`src/rtl/usb_tx_framer_pkg.sv`:
```
// Shared types and constants for the low-speed USB transmit framer.
// Covers PID encodings, CRC16 constants, framer FSM states and PID classification helpers.
package usb_tx_framer_pkg;

  localparam int MAX_LEN_DEF    = 8;
  localparam int EOP_CYCLES_DEF = 64;

  localparam logic [15:0] CRC16_INIT   = 16'hFFFF;
  localparam logic [15:0] CRC16_POLY_R = 16'hA001;

  typedef enum logic [3:0] {
    PID_OUT   = 4'b0001,
    PID_IN    = 4'b1001,
    PID_SOF   = 4'b0101,
    PID_SETUP = 4'b1101,
    PID_ACK   = 4'b0010,
    PID_NAK   = 4'b1010,
    PID_STALL = 4'b1110,
    PID_DATA0 = 4'b0011,
    PID_DATA1 = 4'b1011
  } pid_t;

  typedef enum logic [2:0] {
    IDLE,
    PID,
    FETCH,
    DATA,
    CRC_LO,
    CRC_HI,
    DROP,
    HOLD
  } tx_framer_state_t;

  function automatic logic pid_is_handshake(input logic [3:0] p);
    return (p == PID_ACK) || (p == PID_NAK) || (p == PID_STALL);
  endfunction

  function automatic logic pid_is_data(input logic [3:0] p);
    return (p == PID_DATA0) || (p == PID_DATA1);
  endfunction

endpackage

```
`src/rtl/usb_tx_framer_crc16.sv`:
```
// One-byte update of the USB CRC16 (reflected polynomial 0xA001), LSB of the byte first.
// Purely combinational: eight LFSR steps unrolled in a single cycle.
module usb_crc16_byte
  import usb_tx_framer_pkg::*;
(
  input  logic [15:0] crc_i,
  input  logic [7:0]  d_i,
  output logic [15:0] crc_o
);

  logic [15:0] c;

  always_comb begin
    c = crc_i;
    for (int i = 0; i < 8; i++) begin
      c = (c >> 1) ^ (((c[0] ^ d_i[i]) == 1'b1) ? CRC16_POLY_R : 16'h0000);
    end
    crc_o = c;
  end

endmodule

```
`src/rtl/usb_tx_framer.sv`:
```
// Low-speed device transmit framer: emits PID, optional payload from the endpoint RAM and CRC16,
// then waits out the EOP before pulsing done.
module usb_tx_framer
  import usb_tx_framer_pkg::*;
#(
  parameter int MAX_LEN    = MAX_LEN_DEF,
  parameter int EOP_CYCLES = EOP_CYCLES_DEF
) (
  input  logic       clk,
  input  logic       reset,
  input  logic       start,
  input  logic [3:0] pid,
  input  logic [3:0] len,
  output logic [2:0] buf_addr,
  input  logic [7:0] buf_data,
  output logic [7:0] tx_data,
  output logic       tx_valid,
  input  logic       tx_ready,
  output logic       busy,
  output logic       done,
  output logic       err
);

  localparam int HOLD_W = (EOP_CYCLES > 2) ? $clog2(EOP_CYCLES) : 1;

  tx_framer_state_t state_q, state_d;
  logic [7:0]        tx_data_q, tx_data_d;
  logic              tx_valid_q, tx_valid_d;
  logic [2:0]        buf_addr_q, buf_addr_d;
  logic              busy_q, busy_d;
  logic              done_q, done_d;
  logic              err_q, err_d;
  logic [15:0]       crc_q, crc_d;
  logic [3:0]        cnt_q, cnt_d;
  logic [3:0]        len_q, len_d;
  logic              data_pkt_q, data_pkt_d;
  logic [HOLD_W-1:0] hold_q, hold_d;

  logic [15:0] crc_next;
  logic        is_hs;
  logic        is_dat;
  logic        len_ok;

  usb_crc16_byte u_crc (
    .crc_i (crc_q),
    .d_i   (buf_data),
    .crc_o (crc_next)
  );

  assign is_hs  = pid_is_handshake(pid);
  assign is_dat = pid_is_data(pid);
  assign len_ok = int'(len) <= MAX_LEN;

  always_comb begin
    // NOTE: every _d gets a default before the case so no path leaves it unassigned (no latches).
    state_d    = state_q;
    tx_data_d  = tx_data_q;
    tx_valid_d = tx_valid_q;
    buf_addr_d = buf_addr_q;
    busy_d     = busy_q;
    done_d     = 1'b0;
    err_d      = 1'b0;
    crc_d      = crc_q;
    cnt_d      = cnt_q;
    len_d      = len_q;
    data_pkt_d = data_pkt_q;
    hold_d     = hold_q;

    unique case (state_q)
      IDLE: begin
        // A start landing on the done pulse belongs to the finished packet's cycle and is dropped.
        if (start && !done_q) begin
          if (is_hs || (is_dat && len_ok)) begin
            tx_data_d  = {~pid, pid};
            tx_valid_d = 1'b1;
            busy_d     = 1'b1;
            crc_d      = CRC16_INIT;
            cnt_d      = 4'd0;
            len_d      = len;
            data_pkt_d = is_dat;
            if (is_dat && (len != 4'd0)) buf_addr_d = 3'd0;
            state_d    = PID;
          end else begin
            err_d = 1'b1;
          end
        end
      end
      PID: begin
        if (tx_ready) begin
          if (!data_pkt_q) begin
            state_d = DROP;
          end else if (len_q == 4'd0) begin
            tx_data_d = ~crc_q[7:0];
            state_d   = CRC_LO;
          end else begin
            state_d = FETCH;
          end
        end
      end
      FETCH: begin
        tx_data_d  = buf_data;
        crc_d      = crc_next;
        buf_addr_d = buf_addr_q + 3'd1;
        state_d    = DATA;
      end
      DATA: begin
        if (tx_ready) begin
          if (cnt_q + 4'd1 == len_q) begin
            tx_data_d = ~crc_q[7:0];
            state_d   = CRC_LO;
          end else begin
            cnt_d   = cnt_q + 4'd1;
            state_d = FETCH;
          end
        end
      end
      CRC_LO: begin
        if (tx_ready) begin
          tx_data_d = ~crc_q[15:8];
          state_d   = CRC_HI;
        end
      end
      CRC_HI: begin
        if (tx_ready) state_d = DROP;
      end
      DROP: begin
        tx_valid_d = 1'b0;
        hold_d     = HOLD_W'(EOP_CYCLES - 1);
        state_d    = HOLD;
      end
      HOLD: begin
        if (hold_q == '0) begin
          done_d  = 1'b1;
          busy_d  = 1'b0;
          state_d = IDLE;
        end else begin
          hold_d = hold_q - 1'b1;
        end
      end
      default: state_d = IDLE;
    endcase
  end

  always_ff @(posedge clk) begin
    // NOTE: non-blocking assignments so every flop samples the pre-edge values of the others.
    if (reset) begin
      state_q    <= IDLE;
      tx_data_q  <= 8'h00;
      tx_valid_q <= 1'b0;
      buf_addr_q <= 3'd0;
      busy_q     <= 1'b0;
      done_q     <= 1'b0;
      err_q      <= 1'b0;
      crc_q      <= CRC16_INIT;
      cnt_q      <= 4'd0;
      len_q      <= 4'd0;
      data_pkt_q <= 1'b0;
      hold_q     <= '0;
    end else begin
      state_q    <= state_d;
      tx_data_q  <= tx_data_d;
      tx_valid_q <= tx_valid_d;
      buf_addr_q <= buf_addr_d;
      busy_q     <= busy_d;
      done_q     <= done_d;
      err_q      <= err_d;
      crc_q      <= crc_d;
      cnt_q      <= cnt_d;
      len_q      <= len_d;
      data_pkt_q <= data_pkt_d;
      hold_q     <= hold_d;
    end
  end

  assign tx_data  = tx_data_q;
  assign tx_valid = tx_valid_q;
  assign buf_addr = buf_addr_q;
  assign busy     = busy_q;
  assign done     = done_q;
  assign err      = err_q;

endmodule
```
`config.mk`:
```
export PLATFORM = asap7
export DESIGN_NAME = usb_tx_framer
export DESIGN_NICKNAME = d
export VERILOG_FILES = /design/src/rtl/usb_tx_framer_pkg.sv /design/src/rtl/usb_tx_framer_crc16.sv /design/src/rtl/usb_tx_framer.sv
export SDC_FILE = /design/constraint.sdc
export NUM_CORES = 1
export LEC_CHECK = 0
export ABC_AREA = 1
export BUFFER_PORTS_ARGS = -buffer_cell BUFx2_ASAP7_75t_R
export CAP_MARGIN = 25
export CORE_MARGIN = 2
export CORE_UTILIZATION = 40
export CORNER = TC
export CTS_BUF_LIST = BUFx2_ASAP7_75t_R BUFx4_ASAP7_75t_R BUFx8_ASAP7_75t_R
export CTS_CLUSTER_DIAMETER = 8
export DETAILED_ROUTE_END_ITERATION = 7
export SYNTH_ARGS = -nofsm -noshare
export SYNTH_HDL_FRONTEND = slang
export SYNTH_SLANG_ARGS = --single-unit
```
`constraint.sdc`:
```
# times in ps, capacitances in fF
create_clock -name clk -period 490 [get_ports clk]
set_clock_uncertainty 10 [all_clocks]
set_input_delay 49 -clock clk [delete_from_list [all_inputs] [get_ports clk]]
set_output_delay 49 -clock clk [all_outputs]
set_load 2 [all_outputs]
```
`asap7_excerpts/config.mk`:
```
# Excerpt of asap7/config.mk
# The design's config.mk overrides what is set with ?=.
export DONT_USE_CELLS          = *x1p*_ASAP7* *xp*_ASAP7*
export DONT_USE_CELLS          += SDF* ICG*
export IO_PLACER_H             ?= M4
export IO_PLACER_V             ?= M5
export MIN_ROUTING_LAYER       ?= M2
export MIN_CLK_ROUTING_LAYER   ?= M4
export MAX_ROUTING_LAYER       ?= M7
```
`asap7_excerpts/tech.lef`:
```
# Excerpt of asap7/lef/asap7_tech_1x_201209.lef
LAYER M1
  TYPE ROUTING ;
  DIRECTION VERTICAL ;
  PITCH 0.036 ;
  WIDTH 0.018 ;
END M1
LAYER M2
  TYPE ROUTING ;
  DIRECTION HORIZONTAL ;
  WIDTH 0.018 ;
  PITCH 0.045 0.036 ;
END M2
LAYER M3
  TYPE ROUTING ;
  DIRECTION VERTICAL ;
  PITCH 0.036 ;
  WIDTH 0.018 ;
END M3
LAYER M4
  TYPE ROUTING ;
  DIRECTION HORIZONTAL ;
  PITCH 0.048 ;
  WIDTH 0.024 ;
END M4
LAYER M5
  TYPE ROUTING ;
  DIRECTION VERTICAL ;
  PITCH 0.048 ;
  WIDTH 0.024 ;
END M5
LAYER M6
  TYPE ROUTING ;
  DIRECTION HORIZONTAL ;
  PITCH 0.064 ;
  WIDTH 0.032 ;
END M6
LAYER M7
  TYPE ROUTING ;
  DIRECTION VERTICAL ;
  PITCH 0.064 ;
  WIDTH 0.032 ;
  TYPE ROUTING ;
  DIRECTION VERTICAL ;
END M7
# Excerpt of asap7/lef/asap7sc7p5t_28_R_1x_220121a.lef
SITE asap7sc7p5t
  CLASS CORE ;
  SIZE 0.054 BY 0.270 ;
END asap7sc7p5t
```
`asap7_excerpts/setRC.tcl`:
```
# Excerpt of asap7/setRC.tcl
# Resistance in kohm and capacitance in fF, per um of wire. Final timing uses extracted values instead.
set_layer_rc -layer M2 -resistance 4.62311E-02 -capacitance 1.84542E-01
set_layer_rc -layer M3 -resistance 3.63251E-02 -capacitance 1.53955E-01
set_layer_rc -layer M4 -resistance 2.03083E-02 -capacitance 1.89434E-01
set_layer_rc -layer M5 -resistance 1.93005E-02 -capacitance 1.71593E-01
set_layer_rc -layer M6 -resistance 1.18619E-02 -capacitance 1.76146E-01
set_layer_rc -layer M7 -resistance 1.25311E-02 -capacitance 1.47030E-01
set_wire_rc -signal -resistance 3.23151E-02 -capacitance 1.73323E-01
set_wire_rc -clock -resistance 5.13971E-02 -capacitance 1.44549E-01
```
`asap7_excerpts/cells.lib`:
```
/* Parts of the Liberty data used for synthesis and timing (excerpt, values as in the source). It
   holds, for a selection of cell families, the type with the most total area after synthesis (run
   1). Some cells of the worst setup path after synthesis (run 1) are included. Some of that path's
   arcs have their delay table, in full. Of an arc's conditions, only those that set its delay on
   the path are kept. Further tables are examples, with their first few index points only. All files
   have the units and conditions of the first. Everything else is left out. */
/* asap7/lib/NLDM/asap7sc7p5t_AO_RVT_TT_nldm_211120.lib.gz */
library (asap7sc7p5t_AO_RVT_TT_nldm_211120) {
  delay_model : table_lookup;
  capacitive_load_unit (1,ff);
  leakage_power_unit : "1pW";
  time_unit : "1ps";
  voltage_unit : "1V";
  nom_temperature : 25;
  nom_voltage : 0.7;
  operating_conditions (PVT_0P7V_25C) {
    process : 1;
    temperature : 25;
    voltage : 0.7;
  }
  cell (AOI21x1_ASAP7_75t_R) {
    area : 0.11664;
    leakage_power () {
      value : 126.959;
    }
    pin (Y) {
      direction : output;
      function : "(!A1 * !B) + (!A2 * !B)";
    }
    pin (A1) {
      direction : input;
      capacitance : 1.11252;
      rise_capacitance : 1.09883;
      fall_capacitance : 1.11252;
    }
    pin (A2) {
      direction : input;
      capacitance : 0.963289;
      rise_capacitance : 0.963289;
      fall_capacitance : 0.962465;
    }
    pin (B) {
      direction : input;
      capacitance : 1.13437;
      rise_capacitance : 1.13437;
      fall_capacitance : 1.1324;
    }
  }
}
/* asap7/lib/NLDM/asap7sc7p5t_OA_RVT_TT_nldm_211120.lib.gz */
library (asap7sc7p5t_OA_RVT_TT_nldm_211120) {
  lu_table_template (delay_template_7x7_x1) {
    variable_1 : input_net_transition;
    variable_2 : total_output_net_capacitance;
  }
  cell (OAI21x1_ASAP7_75t_R) {
    area : 0.11664;
    pin (Y) {
      direction : output;
      function : "(!A1 * !A2) + (!B)";
      timing () {
        related_pin : "A2";
        timing_sense : negative_unate;
        timing_type : combinational;
        cell_rise (delay_template_7x7_x1) {
          index_1 ("5, 10, 20, 40, 80, 160, 320");
          index_2 ("0.72, 1.44, 2.88, 5.76, 11.52, 23.04, 46.08");
          values ( \
            "10.3322, 13.1683, 18.7966, 29.9517, 52.2451, 96.7766, 185.788", \
            "11.6909, 14.5349, 20.1832, 31.3675, 53.6559, 98.1501, 187.188", \
            "14.1583, 17.2087, 22.8561, 34.0502, 56.3046, 100.952, 189.98", \
            "17.7709, 21.4119, 27.9083, 39.3948, 61.8334, 106.403, 195.057", \
            "22.9054, 27.3503, 35.5232, 49.1045, 72.5953, 117.166, 206.036", \
            "29.9966, 36.0839, 46.4939, 63.1631, 91.4179, 138.746, 228.205", \
            "40.5997, 48.6266, 61.9226, 83.4973, 119.041, 175.968, 270.975" \
          );
        }
      }
    }
    pin (A1) {
      direction : input;
      capacitance : 1.1124;
      rise_capacitance : 1.1124;
      fall_capacitance : 1.09705;
    }
    pin (A2) {
      direction : input;
      capacitance : 0.952497;
      rise_capacitance : 0.952497;
      fall_capacitance : 0.952422;
    }
    pin (B) {
      direction : input;
      capacitance : 1.25069;
      rise_capacitance : 1.24855;
      fall_capacitance : 1.25069;
    }
  }
}
/* asap7/lib/NLDM/asap7sc7p5t_SEQ_RVT_TT_nldm_220123.lib */
library (asap7sc7p5t_SEQ_RVT_TT_nldm_220123) {
  power_lut_template (passive_power_template_7x1) {
    variable_1 : input_transition_time;
  }
  cell (DFFHQNx1_ASAP7_75t_R) {
    area : 0.2916;
    leakage_power () {
      value : 229.737;
    }
    pin (QN) {
      direction : output;
      function : "IQN";
    }
    pin (CLK) {
      direction : input;
      capacitance : 0.474736;
      rise_capacitance : 0.474467;
      fall_capacitance : 0.474736;
      internal_power () {
        when : "(!D * !QN)";
        fall_power (passive_power_template_7x1) {
          index_1 ("5, 10, 20");
          values ( \
            "0.573837, 0.570405, 0.564506" \
          );
        }
      }
    }
    pin (D) {
      direction : input;
      capacitance : 0.558822;
      rise_capacitance : 0.558822;
      fall_capacitance : 0.555706;
    }
    ff (IQN,IQNN) {
      clocked_on : "CLK";
      next_state : "!D";
    }
  }
}
/* asap7/lib/NLDM/asap7sc7p5t_SIMPLE_RVT_TT_nldm_211120.lib.gz */
library (asap7sc7p5t_SIMPLE_RVT_TT_nldm_211120) {
  lu_table_template (delay_template_7x7_x1) {
    variable_1 : input_net_transition;
    variable_2 : total_output_net_capacitance;
  }
  power_lut_template (power_template_7x7_x1) {
    variable_1 : input_transition_time;
    variable_2 : total_output_net_capacitance;
  }
  cell (NAND2x1_ASAP7_75t_R) {
    area : 0.08748;
    leakage_power () {
      value : 91.2355;
    }
    pin (Y) {
      direction : output;
      function : "(!A) + (!B)";
      internal_power () {
        related_pin : "B";
        rise_power (power_template_7x7_x1) {
          index_1 ("5, 10");
          index_2 ("0.72, 1.44, 2.88");
          values ( \
            "0.193895, 0.201608, 0.207855", \
            "0.186267, 0.19231, 0.1993" \
          );
        }
      }
    }
    pin (A) {
      direction : input;
      capacitance : 0.990183;
      rise_capacitance : 0.990183;
      fall_capacitance : 0.953971;
    }
    pin (B) {
      direction : input;
      capacitance : 0.990331;
      rise_capacitance : 0.988843;
      fall_capacitance : 0.990331;
    }
  }
  cell (XOR2x2_ASAP7_75t_R) {
    area : 0.16038;
    pin (Y) {
      direction : output;
      function : "(A * !B) + (!A * B)";
      timing () {
        related_pin : "A";
        timing_sense : positive_unate;
        timing_type : combinational;
        when : "!B";
        cell_fall (delay_template_7x7_x1) {
          index_1 ("5, 10, 20, 40, 80, 160, 320");
          index_2 ("1.44, 2.88, 5.76, 11.52, 23.04, 46.08, 92.16");
          values ( \
            "26.1759, 29.8043, 35.7132, 45.9602, 65.1221, 102.716, 177.642", \
            "27.5639, 31.1877, 37.0978, 47.3571, 66.5034, 104.11, 179.029", \
            "30.7629, 34.3756, 40.287, 50.5458, 69.7226, 107.319, 182.252", \
            "37.2892, 40.904, 46.8308, 57.1119, 76.2887, 113.86, 188.787", \
            "47.2866, 51.0769, 57.1851, 67.6485, 86.8907, 124.51, 199.455", \
            "60.94, 65.0795, 71.4726, 82.0373, 101.366, 139.153, 214.097", \
            "79.6934, 84.3807, 91.3588, 102.344, 121.768, 159.486, 234.448" \
          );
        }
      }
    }
    pin (A) {
      direction : input;
      capacitance : 0.920837;
      rise_capacitance : 0.839147;
      fall_capacitance : 0.920837;
    }
    pin (B) {
      direction : input;
      capacitance : 0.972031;
      rise_capacitance : 0.972031;
      fall_capacitance : 0.964337;
    }
  }
}
```
Word level (Yosys, flattened, before mapping)
Index checks and enable logic that the tools add are counted.

Register bits after elaboration: 49. Latch bits: 0. Memory bits (writable): 0. ROM bits: 0. Input port bits: 20. Logic and storage cells: 142. Memories kept: 0.

Add/subtract/negate cells: 3. Multipliers: 0. Div/mod/pow operators: 0. $lt $le $gt $ge: 1. Equal/unequal tests: 26. Shift-type cells: 0. Mux-type cells: 49. Bitwise operators: 22. Reductions and logical operators: 29.

Operator list (number): two-way mux 16 bit (10); XOR 15 x 16 -> 16 bit (8); two-way mux 8 bit (8); one-hot mux 8 bit (5 select lines) (1); two-way mux 3 bit (13); one-hot mux 16 bit (2 select lines) (1); inequality test 2 bit (second input constant) (13); one-hot mux 3 bit (8 select lines) (1); two-way mux 4 bit (4); NOT 8 bit (2); equality test 3 bit (second input constant) (4); equality test 4 bit (second input constant) (3); one-hot mux 6 bit (2 select lines) (1); nonzero test 2 bit (5); AND reduction 3 bit (3); AND reduction 9 bit (1); equality test 4 x 2 -> 1 bit (second input constant) (2); one-hot mux 4 bit (2 select lines) (1); AND reduction 4 bit (2); XOR 1 bit (8); AND reduction 7 bit (1); equality test 3 x 2 -> 1 bit (second input constant) (2); zero test 6 bit (1); two-way mux 6 bit (1); 22 further kinds (34).

Longest topological paths before layout
Gate-level depths: netlist (run 1).

Depth in word-level cells: 25. Depth in mapped cells: 10. Mapped depth without buffers: 10.

Hierarchy
Synthesis (run 1) repeated with hierarchy kept, for this count alone.

Cell total of the unflattened synthesis: 406. Area total of the unflattened synthesis: 50.257 µm².

By module, submodules not included: usb_tx_framer (instances 1, cells each 363, area each 44.367 µm², sequential area each 14.288 µm²); usb_crc16_byte (instances 1, cells each 43, area each 5.890 µm², sequential area each 0.000 µm²).

Worst setup path after synthesis (run 1)
Ideal clock, no wire load.

Path kind: register -> register. Start point: reg cnt_q[0]. End point: reg tx_data_q[5], in the netlist tx_data[5]. Library setup time: 21.5 ps. Arrival: 270.2 ps. Required time: 458.5 ps. Setup slack: 188.3 ps. Cell stages (with the launch flop): 10. Buffers on the path: 1. Period minus slack after synthesis: 301.7 ps. Cell sequence: DFFHQNx1 -> INVx3 -> AND3x4 -> NOR2x2 -> XOR2x2 -> OR3x1 -> OAI21x1 -> BUFx6f -> NAND3x1 -> AOI21x1.

Cells in the longest elaborated chain, start to end: 4.

Ends and longest elaborated chain: start: declaration (RTL line usb_tx_framer.sv:34) `logic [3:0] cnt_q, cnt_d;`; start signal: assignment (RTL line usb_tx_framer.sv:168) `cnt_q <= cnt_d;`; adder 4 x 1 -> 4 bit (RTL line usb_tx_framer.sv:108) `if (cnt_q + 4'd1 == len_q) begin`; equality test 4 bit (RTL line usb_tx_framer.sv:108); inequality test 2 bit (no line); AND reduction 9 bit (no line); end signal: assignment (RTL line usb_tx_framer.sv:161) `tx_data_q <= tx_data_d;`; end: declaration (RTL line usb_tx_framer.sv:27) `logic [7:0] tx_data_q, tx_data_d;`.

Every way passes these cells. A chain may end at the register's enable or synchronous reset.

Final worst setup path (run 1)
Start point: reg state_q[2]. End point: reg tx_data_q[7], in the netlist tx_data[7].

Cells in the longest elaborated chain, start to end: 3. Elaborated cells between the ends (all ways): 16.

Ends and longest elaborated chain: start: declaration (RTL line usb_tx_framer.sv:26) `tx_framer_state_t state_q, state_d;`; start signal: assignment (RTL line usb_tx_framer.sv:160) `state_q <= state_d;`; equality test 3 bit, or another cell as far along (RTL line usb_tx_framer.sv:69) `unique case (state_q)`; nonzero test 5 bit (no line) / inequality test 2 bit (equally long branches); AND reduction 9 bit (no line).

Parallel ways exist; a longest one is shown, timed or not.

The excerpt's cells in the synthesized netlist (run 1)
Instances and area: DFFHQNx1 (number 49, area 14.288 µm²); NAND2x1 (number 35, area 3.062 µm²); AOI21x1 (number 25, area 2.916 µm²); XOR2x2 (number 13, area 2.085 µm²); OAI21x1 (number 17, area 1.983 µm²); other types (26) (number 223, area 21.097 µm²); all cells (number 362, area 45.431 µm²).

Cell delays on the worst setup path before layout (run 1)
Ideal clock, no wire load.

Path kind: register -> register. Clock arrival at the launching flip-flop: 0.0 ps.

Arcs: DFFHQNx1 (arc CLK->QN, transitions rise->fall, input transition 0.0 ps, load 4.62 fF, cell delay 64.7 ps); INVx3 (arc A->Y, transitions fall->rise, input transition 45.9 ps, load 2.24 fF, cell delay 16.0 ps); AND3x4 (arc A->Y, transitions rise->rise, input transition 18.2 ps, load 2.89 fF, cell delay 29.2 ps); NOR2x2 (arc B->Y, transitions rise->fall, input transition 14.5 ps, load 1.45 fF, cell delay 10.4 ps); XOR2x2 (arc A->Y, transitions fall->fall, input transition 11.9 ps, load 0.59 fF, cell delay 26.0 ps); OR3x1 (arc A->Y, transitions fall->fall, input transition 9.1 ps, load 2.27 fF, cell delay 33.6 ps); OAI21x1 (arc A2->Y, transitions fall->rise, input transition 22.1 ps, load 5.13 fF, cell delay 32.2 ps); BUFx6f (arc A->Y, transitions rise->rise, input transition 52.7 ps, load 11.42 fF, cell delay 33.6 ps); NAND3x1 (arc B->Y, transitions rise->fall, input transition 22.0 ps, load 1.11 fF, cell delay 13.3 ps); AOI21x1 (arc A1->Y, transitions fall->rise, input transition 14.2 ps, load 0.56 fF, cell delay 11.2 ps).

Arrival: 270.2 ps. Required time: 458.5 ps. Setup slack: 188.3 ps.

==> impl_metrics.json, run 1 <==
{
  "finalSetupViolCount": 0,
  "p_leak_nw": 42.33,
  "max_clock_freq_mhz": 2704,
  "track_usage": 0.04961,
  "cts.sinks": 49,
  "internal_power_mw": 0.3113,
  "io_pins": 35,
  "avgSynthCellArea_um2": 0.1255,
  "power_frac_clock": 0.097,
  "ir_drop_uv": 3849,
  "dr.pass1.iters": 3,
  "vias": 3086,
  "synth_cell_types": 31,
  "cts-root-buf": "BUFx2",
  "numCtsBuffers": 5,
  "crit_type": "reg -> reg",
  "grt_pass1_vias": 2798,
  "final_cell_area_um2": 49.72,
  "area_growth_pct": 9.436,
  "place_area_um2": 48.99,
  "p_comb_frac": 0.560,
  "synth_cells": 362,
  "n_antenna_cell": 0,
  "dieArea_um2": 214.8,
  "synth_ff_type": "DFFHQNx1",
  "synth_warnings": 1,
  "postRouteAntennaNets": 0,
  "final-hold-violation-count": 0,
  "required_ps": 522,
  "die_w_um": 14.66,
  "multi_input_area_um2": 27.50,
  "hold_buffers": 2,
  "synth_area_leaders": "DFFHQNx1 (31%), NAND2x1 (6.7%), AOI21x1 (6.4%)",
  "place.gp.congestion": 0.5605,
  "synth_commonest_cells": "DFFHQNx1 (49), INVx1 (47), NAND2x1 (35), AO21x1 (28), OA21x2 (26)",
  "synth-seq-area-share": 0.3145,
  "syn_nets": 382,
  "hpwl_um": 665.3,
  "synth.largest_area_cell": "DFFHQNx1",
  "status": "finished, final reports clean",
  "insertion_delay_ps": 59,
  "ff2ff_setup_slack_ps": 120,
  "clockBufferDepth": 2,
  "wirelength_um": 872,
  "cts_max_level": 2,
  "relSlewSlack": 0.4807,
  "drive_gt1_frac": 0.3071,
  "tightestPinTransition_ps": 166.2,
  "cts_tree": "done",
  "drt_iter0_markers": 54,
  "maxSlewViolCount": 0,
  "power_density_mw_per_mm2": 11160,
  "cts_resized": 0,
  "yosysMostFrequentCell": "DFFHQNx1",
  "numPortBuffers": 34,
  "finalCritPeriodShare": 0.7548,
  "drc_errors": 0,
  "grt_max_degree": 29,
  "switching_power_mw": 0.2433,
  "cts_setup_buffers": 0,
  "cap_violations": 0,
  "tns_ps": 0,
  "overflow": 0,
  "fin_nets": 413,
  "initial_utilization": 0.4184,
  "hold_class": "in -> reg",
  "ys_ff_latch": 49,
  "cp-end-kind": "flip-flop",
  "grt_pass1_wl_mm": 1.387,
  "coreArea_um2": 108.6,
  "seqCellArea_um2": 14.29,
  "p_seq_frac": 0.343,
  "syn_area_um2": 45.43,
  "n_fill_cell": 585,
  "viasPerCell": 6.566,
  "swShare": 0.4386,
  "synth_top_area_frac": 0.3145,
  "std_cell_rows": 38,
  "arrival_ps": 402,
  "die_h_um": 14.66,
  "cts.clk_slew.worst_paths_ps": 42,
  "start_kind": "flip-flop",
  "post-route-min-period_ps": 369.9,
  "wire_per_inst_um": 1.855,
  "path_max_fanout": 16,
  "rsz0062_at_grt": "no",
  "async_reset_ff_frac": 0
}
path summary, 6_finish.rpt:
check                                from  depth (start not counted)                       to
setup / recovery  state_q[2]$_SDFFE_PP0P_                          8  tx_data[7]$_SDFFE_PP0P_
hold / removal                     len[0]                          2    len_q[0]$_SDFFE_PP0P_
hold reg to reg    hold_q[1]$_SDFFE_PP0P_                          1   hold_q[1]$_SDFFE_PP0P_
setup reg to reg  state_q[2]$_SDFFE_PP0P_                          8  tx_data[7]$_SDFFE_PP0P_
placed cells by master, fill, tap and decap left out, drive strengths merged, types with 5 or more instances in the layout:
| master | Yosys | layout |
|---|---|---|
| AND2 | 14 | 14 |
| AND3 | 10 | 10 |
| AO21 | 29 | 29 |
| AO22 | 7 | 7 |
| AO32 | 6 | 6 |
| AOI21 | 25 | 25 |
| BUF | 13 | 45 |
| DFFHQN | 49 | 49 |
| INV | 53 | 53 |
| NAND2 | 35 | 35 |
| NAND3 | 8 | 8 |
| NOR2 | 21 | 21 |
| OA21 | 26 | 26 |
| OAI21 | 17 | 17 |
| OR3 | 9 | 9 |
| XNOR2 | 5 | 5 |
| XOR2 | 21 | 21 |
metrics by stage:
stage	util	hold WS [ps]	cells	power, mW	setup slack [ps]
finish	0.4578	8.707	470	0.5546	120.1
global route	0.4578	3.461	470	0.5797	105.4
CTS	0.4578	5.271	470	0.5578	119.9
detailed placement	0.4511	51.50	460	0.5080	131.8
global placement	0.4511	51.02	460	0.5079	128.6
floorplan	-	48.30	362	0.4784	188.3
final cells by class:
type / count / share of cell area
multi-input cells: 247 / 0.5531
flip-flops and latches: 49 / 0.2874
repair buffers: 37 / 0.05455
inverters: 53 / 0.04868
well taps: 76 / 0.04457
clock buffers: 8 / 0.01173
per-layer routing:
| layer | vias up | GRT usage | wire length [um] |
|---|---|---|---|
| M2 | 1654 | 0.1231 | 387 |
| M5 | 0 | 0.01301 | 23 |
| M4 | 28 | 0.01640 | 68 |
| M1 | 1255 | - | - |
| M6 | 0 | 0 | 0 |
| M3 | 149 | 0.09005 | 393 |
| M7 | - | 0 | 0 |
flip-flops by register name, summed over array words and instances, names as in the netlist:
signal,count
crc_q,16
tx_data,8
hold_q,6
cnt_q,4
len_q,4
buf_addr,3
state_q,3
busy,1
data_pkt_q,1
done,1
err,1
tx_valid,1
logic make-up after synthesis:
kind of cell	Yosys count	share of synthesized area
AOI/OAI and AO/OA	122	0.2940
and+or+nand+nor	99	0.2169
buffers and inverters	66	0.08023
DFF	49	0.3145
xor gates and xnor gates	26	0.09435
critical path, cell delays in order (launching register included):
cell and delay [ps]:
DFFHQNx1 92, INVx2 45, NOR2x1 58, NAND2x1 16
AO21x1 29, NAND2x1 17, NOR2x2 38, AO21x1 34
AOI21x1 12
power by group through the flow:
stage               registers, mW  logic (mW)  clock network, mW
finish                      0.190       0.311             0.0536
floorplan                   0.189       0.290                  0
global placement            0.197       0.311                  0
detailed placement          0.197       0.311                  0
global route                0.193       0.329             0.0581
CTS                         0.190       0.312             0.0548
Note: power is estimated with default switching activity, not from simulation.
==> run 2: changes to the inputs <==
==> constraint.sdc (replaced) <==
# times in ps, capacitances in fF
create_clock -name clk -period 296 [get_ports clk]
set_clock_uncertainty 10 [all_clocks]
set_input_delay 29.6 -clock clk [delete_from_list [all_inputs] [get_ports clk]]
set_output_delay 29.6 -clock clk [all_outputs]
set_load 2 [all_outputs]
==> impl_metrics.json, run 2 (synthesis results as in run 1) <==
{
  "status": "finished, violations left",
  "violations": "negative setup slack",
  "postRouteAntennaNets": 0,
  "final_cell_area_um2": 54.86,
  "cap_violations": 0,
  "start_kind": "flip-flop",
  "ir_drop_uv": 8738,
  "drt_iter0_markers": 44,
  "cts_tree": "done",
  "std_cell_rows": 38,
  "largest-register": "crc_q",
  "path_max_fanout": 17,
  "vias": 3323,
  "cts-root-buf": "BUFx2",
  "relSlewSlack": 0.7185,
  "area_growth_pct": 20.76,
  "required_ps": 328,
  "n_fill_cell": 599,
  "worstHoldStart": "pid[2]",
  "crit_type": "reg -> reg",
  "grt_pass1_wl_mm": 1.515,
  "die_w_um": 14.66,
  "initial_utilization": 0.4184,
  "maxSlewViolCount": 0,
  "cts.sinks": 49,
  "drc_errors": 0,
  "max_clock_freq_mhz": 3325,
  "die_h_um": 14.66,
  "place.gp.congestion": 0.5649,
  "numPortBuffers": 34,
  "dieArea_um2": 214.8,
  "wire_per_inst_um": 1.779,
  "io_pins": 35,
  "largest_reg_flops": 16,
  "power_density_mw_per_mm2": 18940,
  "overflow": 0,
  "coreArea_um2": 108.6,
  "arrival_ps": 333,
  "fin_cells": 525,
  "insertion_delay_ps": 59,
  "track_usage": 0.05414,
  "final_cell_mix": "DFFHQNx1 (48), BUFx2 (48), INVx1 (47), BUFx3 (47), NAND2x1 (34)",
  "final-hold-violation-count": 0,
  "n_antenna_cell": 0,
  "rr_startpoint": "cnt_q[0]$_SDFFE_PP0P_",
  "critPathLaunch": "cnt_q[0]$_SDFFE_PP0P_",
  "place_area_um2": 52.63,
  "tightestPinTransition_ps": 90.08,
  "holdWs_ps": 6.745,
  "setup_slack_ps": -4.719,
  "drive_gt1_frac": 0.3964,
  "rsz0062_at_grt": "yes",
  "cp-end-kind": "flip-flop",
  "finalCritPeriodShare": 1.016,
  "dr.pass1.iters": 3,
  "viasPerCell": 6.330,
  "clockBufferDepth": 2,
  "multi_input_area_um2": 27.56,
  "wirelength_um": 934,
  "seqCellArea_um2": 14.30,
  "cts_max_level": 2,
  "post-place-cells": 499,
  "hpwl_um": 723.9,
  "finalSetupViolCount": 7,
  "grt_max_degree": 29,
  "hold_class": "in -> reg",
  "numCtsBuffers": 5,
  "p_leak_nw": 50.74,
  "post-route-min-period_ps": 300.7,
  "grt_pass1_vias": 3155,
  "cts.clk_slew.worst_paths_ps": 44,
  "fin_nets": 469
}
==> run 2: through the flow <==
stage	total power [mW]	setup TNS (ps)	setup slack, ps	util
after floorplan	0.7919	-40.42	-5.675	-
after global placement	0.9088	0	0.5543	0.4847
after detailed placement	0.9110	-1.169	-0.4220	0.4847
after CTS	0.9996	-21.28	-3.755	0.4960
after global routing	1.081	-129.8	-13.74	0.5052
final	1.039	-23.99	-4.719	0.5052
==> run 2: worst max-delay path: stages, from the launching register on <==
cell	delay, ps
DFFHQNx2	80
INVx3	13
AND3x4	28
NOR2x2	11
XOR2x2	33
OR3x1	22
OAI21x1	14
BUFx6f	28
AO21x1	28
AOI21x1	12
==> run 2: repair_timing <==
action / CTS / global route
pin swaps: 0 / 9
gates resized for setup: 1 / 1
setup endpoints to repair: 12 / 15
hold buffers: 7 / 1
setup buffers: 1 / 10
endpoints found under the hold margin: 5 / 1
==> run 2: worst paths after layout <==
| path | end | slack [ps] | depth (start not counted) |
|---|---|---|---|
| worst max-delay path | tx_data[2]$_SDFFE_PP0P_ | -5 | 9 |
| worst min-delay path | data_pkt_q$_SDFFE_PP0P_ | 7 | 4 |
| worst max register to register | tx_data[2]$_SDFFE_PP0P_ | -5 | 9 |
| worst min register to register | tx_data[6]$_SDFFE_PP0P_ | 54 | 2 |
==> run 2: power breakdown <==
group          internal [mW]  switching [mW]
Combinational          0.303           0.335
Clock                 0.0319          0.0613
Sequential             0.273          0.0339
Total                  0.609           0.430
==> run 2: final cells by class <==
cell class / count / share of cell area
inverters: 53 / 0.04411
repair buffers: 93 / 0.1414
multi-input cells: 247 / 0.5023
well taps: 76 / 0.04039
flip-flops and latches: 49 / 0.2607
clock buffers: 7 / 0.01116
==> run 2: metal layers <==
| layer | GRT usage | vias to the layer above | routed length (um) |
|---|---|---|---|
| M1 | - | 1366 | - |
| M4 | 0.01677 | 27 | 76 |
| M2 | 0.1236 | 1787 | 382 |
| M5 | 0.01489 | 0 | 31 |
| M6 | 0 | 0 | 0 |
| M3 | 0.1077 | 143 | 444 |
| M7 | 0 | - | 0 |
==> run 3: changes to the inputs <==
--- a/config.mk
+++ b/config.mk
@@ -11,7 +11,7 @@
 export CORE_MARGIN = 2
 export CORE_UTILIZATION = 40
 export CORNER = TC
-export CTS_BUF_LIST = BUFx2_ASAP7_75t_R BUFx4_ASAP7_75t_R BUFx8_ASAP7_75t_R
+export CTS_BUF_LIST = BUFx8_ASAP7_75t_R
 export CTS_CLUSTER_DIAMETER = 8
 export DETAILED_ROUTE_END_ITERATION = 7
 export SYNTH_ARGS = -nofsm -noshare
==> impl_metrics.json, run 3 (synthesis results as in run 1) <==
{
  "status": "finished, final reports clean",
  "start_kind": "flip-flop",
  "setup_slack_ps": 3.353,
  "arrival_ps": 329,
  "cts.clk_slew.worst_paths_ps": 18,
  "finalCritPeriodShare": 0.9887,
  "cts_tree": "done",
  "vias": 3336,
  "wire_per_inst_um": 1.814,
  "relSlewSlack": 0.7156,
  "required_ps": 332,
  "tightestPinTransition_ps": 91.01,
  "cts_max_level": 2,
  "hold_class": "in -> reg",
  "top_layer": "M5",
  "numPortBuffers": 34,
  "n_antenna_cell": 0,
  "cap_violations": 0,
  "finalSetupViolCount": 0,
  "largest-register": "crc_q",
  "max_clock_freq_mhz": 3417,
  "cp-end-kind": "flip-flop",
  "fin_nets": 459,
  "largest_reg_flops": 16,
  "routed-wl-m4_um": 82,
  "initial_utilization": 0.4184,
  "wirelength_um": 934,
  "wl_m2_um": 372,
  "coreArea_um2": 108.6,
  "drive_gt1_frac": 0.3827,
  "viasPerCell": 6.478,
  "area_growth_pct": 20.35,
  "place.gp.congestion": 0.5649,
  "clockBufferDepth": 2,
  "maxSlewViolCount": 0,
  "crit_type": "reg -> reg",
  "hpwl_um": 723.9,
  "post-route-min-period_ps": 292.6,
  "insertion_delay_ps": 50,
  "std_cell_rows": 38,
  "postRouteAntennaNets": 0,
  "pre_cts_ws_ps": -0.4220,
  "die_w_um": 14.66,
  "grt_pass1_vias": 3141,
  "dr.pass1.iters": 3,
  "tns_ps": 0,
  "cts-root-buf": "BUFx8",
  "drc_errors": 0,
  "overflow": 0,
  "dieArea_um2": 214.8,
  "wl_m3_um": 452,
  "io_pins": 35,
  "cts.sinks": 49,
  "rsz0062_at_grt": "yes",
  "path_max_fanout": 17,
  "ir_drop_uv": 8146,
  "grt_max_degree": 29,
  "numCtsBuffers": 5,
  "grt_pass1_wl_mm": 1.509,
  "drt_iter0_markers": 44,
  "final_cell_mix": "INVx1 (48), DFFHQNx1 (48), BUFx3 (42), BUFx2 (36), NAND2x1 (33)",
  "track_usage": 0.05378,
  "power_density_mw_per_mm2": 19230,
  "die_h_um": 14.66,
  "p_leak_nw": 50.80,
  "final-hold-violation-count": 0
}
-- run 3: cell types whose count changed in the layout (fill, tap and decap cells not counted), sizes merged --
cell / previous run / this run
NOR2: 21 / 22
INV: 53 / 54
BUF: 100 / 88
-- run 3: stage by stage --
stage               cells  hold WS (ps)  instance area (um2)    util  power [mW]
floorplan             362         30.44                45.43       -      0.7919
global placement      499         48.50                52.63  0.4847      0.9088
detailed placement    499         48.89                52.63  0.4847      0.9110
CTS                   509         1.438                53.98  0.4970       1.041
global route          515        0.5318                54.68  0.5035       1.094
finish                515         2.017                54.68  0.5035       1.051
-- run 3: routing by layer --
| layer | global-route usage | vias to the layer above |
|---|---|---|
| M1 | - | 1348 |
| M4 | 0.01677 | 24 |
| M7 | 0 | - |
| M3 | 0.1063 | 155 |
| M2 | 0.1239 | 1809 |
| M5 | 0.01433 | 0 |
| M6 | 0 | 0 |
-- run 3: area by class of cell --
class	instances	area, um2
Timing Repair Buffer	82	6.882
Inverter	53	2.420
Fill cell	589	53.92
Sequential cell	49	14.30
Tap cell	76	2.216
Multi-Input combinational cell	248	27.76
Clock inverter	1	0.04374
Clock buffer	6	1.050
-- run 3: critical path, cell delays in order (launching register included) --
cell      delay (ps)
DFFHQNx2          73
INVx3             13
AND3x4            28
NOR2x2            11
XOR2x2            26
OR3x1             34
OAI21x1           18
BUFx6f            30
AND3x1            33
AOI21x1           10
-- run 3: power breakdown --
group / switching [mW] / leakage (nW) / total (mW) / internal [mW]
clock: 0.0633 / 1.46 / 0.133 / 0.0697
combinational: 0.332 / 38.5 / 0.608 / 0.276
sequential: 0.0350 / 10.8 / 0.311 / 0.276
-- run 3: path summary, 6_finish.rpt --
check,startpoint,endpoint,slack [ps],cells past startpoint
setup / recovery,cnt_q[0]$_SDFFE_PP0P_,state_q[1]$_SDFFE_PP0P_,3,9
hold / removal,len[0],len_q[0]$_SDFFE_PP0P_,2,2
setup reg to reg,cnt_q[0]$_SDFFE_PP0P_,state_q[1]$_SDFFE_PP0P_,3,9
hold reg to reg,tx_data[6]$_SDFFE_PP0P_,tx_data[6]$_SDFFE_PP0P_,56,2
-- run 3: timing repair --
item,CTS,global route
hold buffers,2,0
gates cloned,0,1
pin swaps,0,7
setup endpoints to repair,1,14
endpoints found under the hold margin,2,0
resized for setup,1,3
setup buffers,1,5
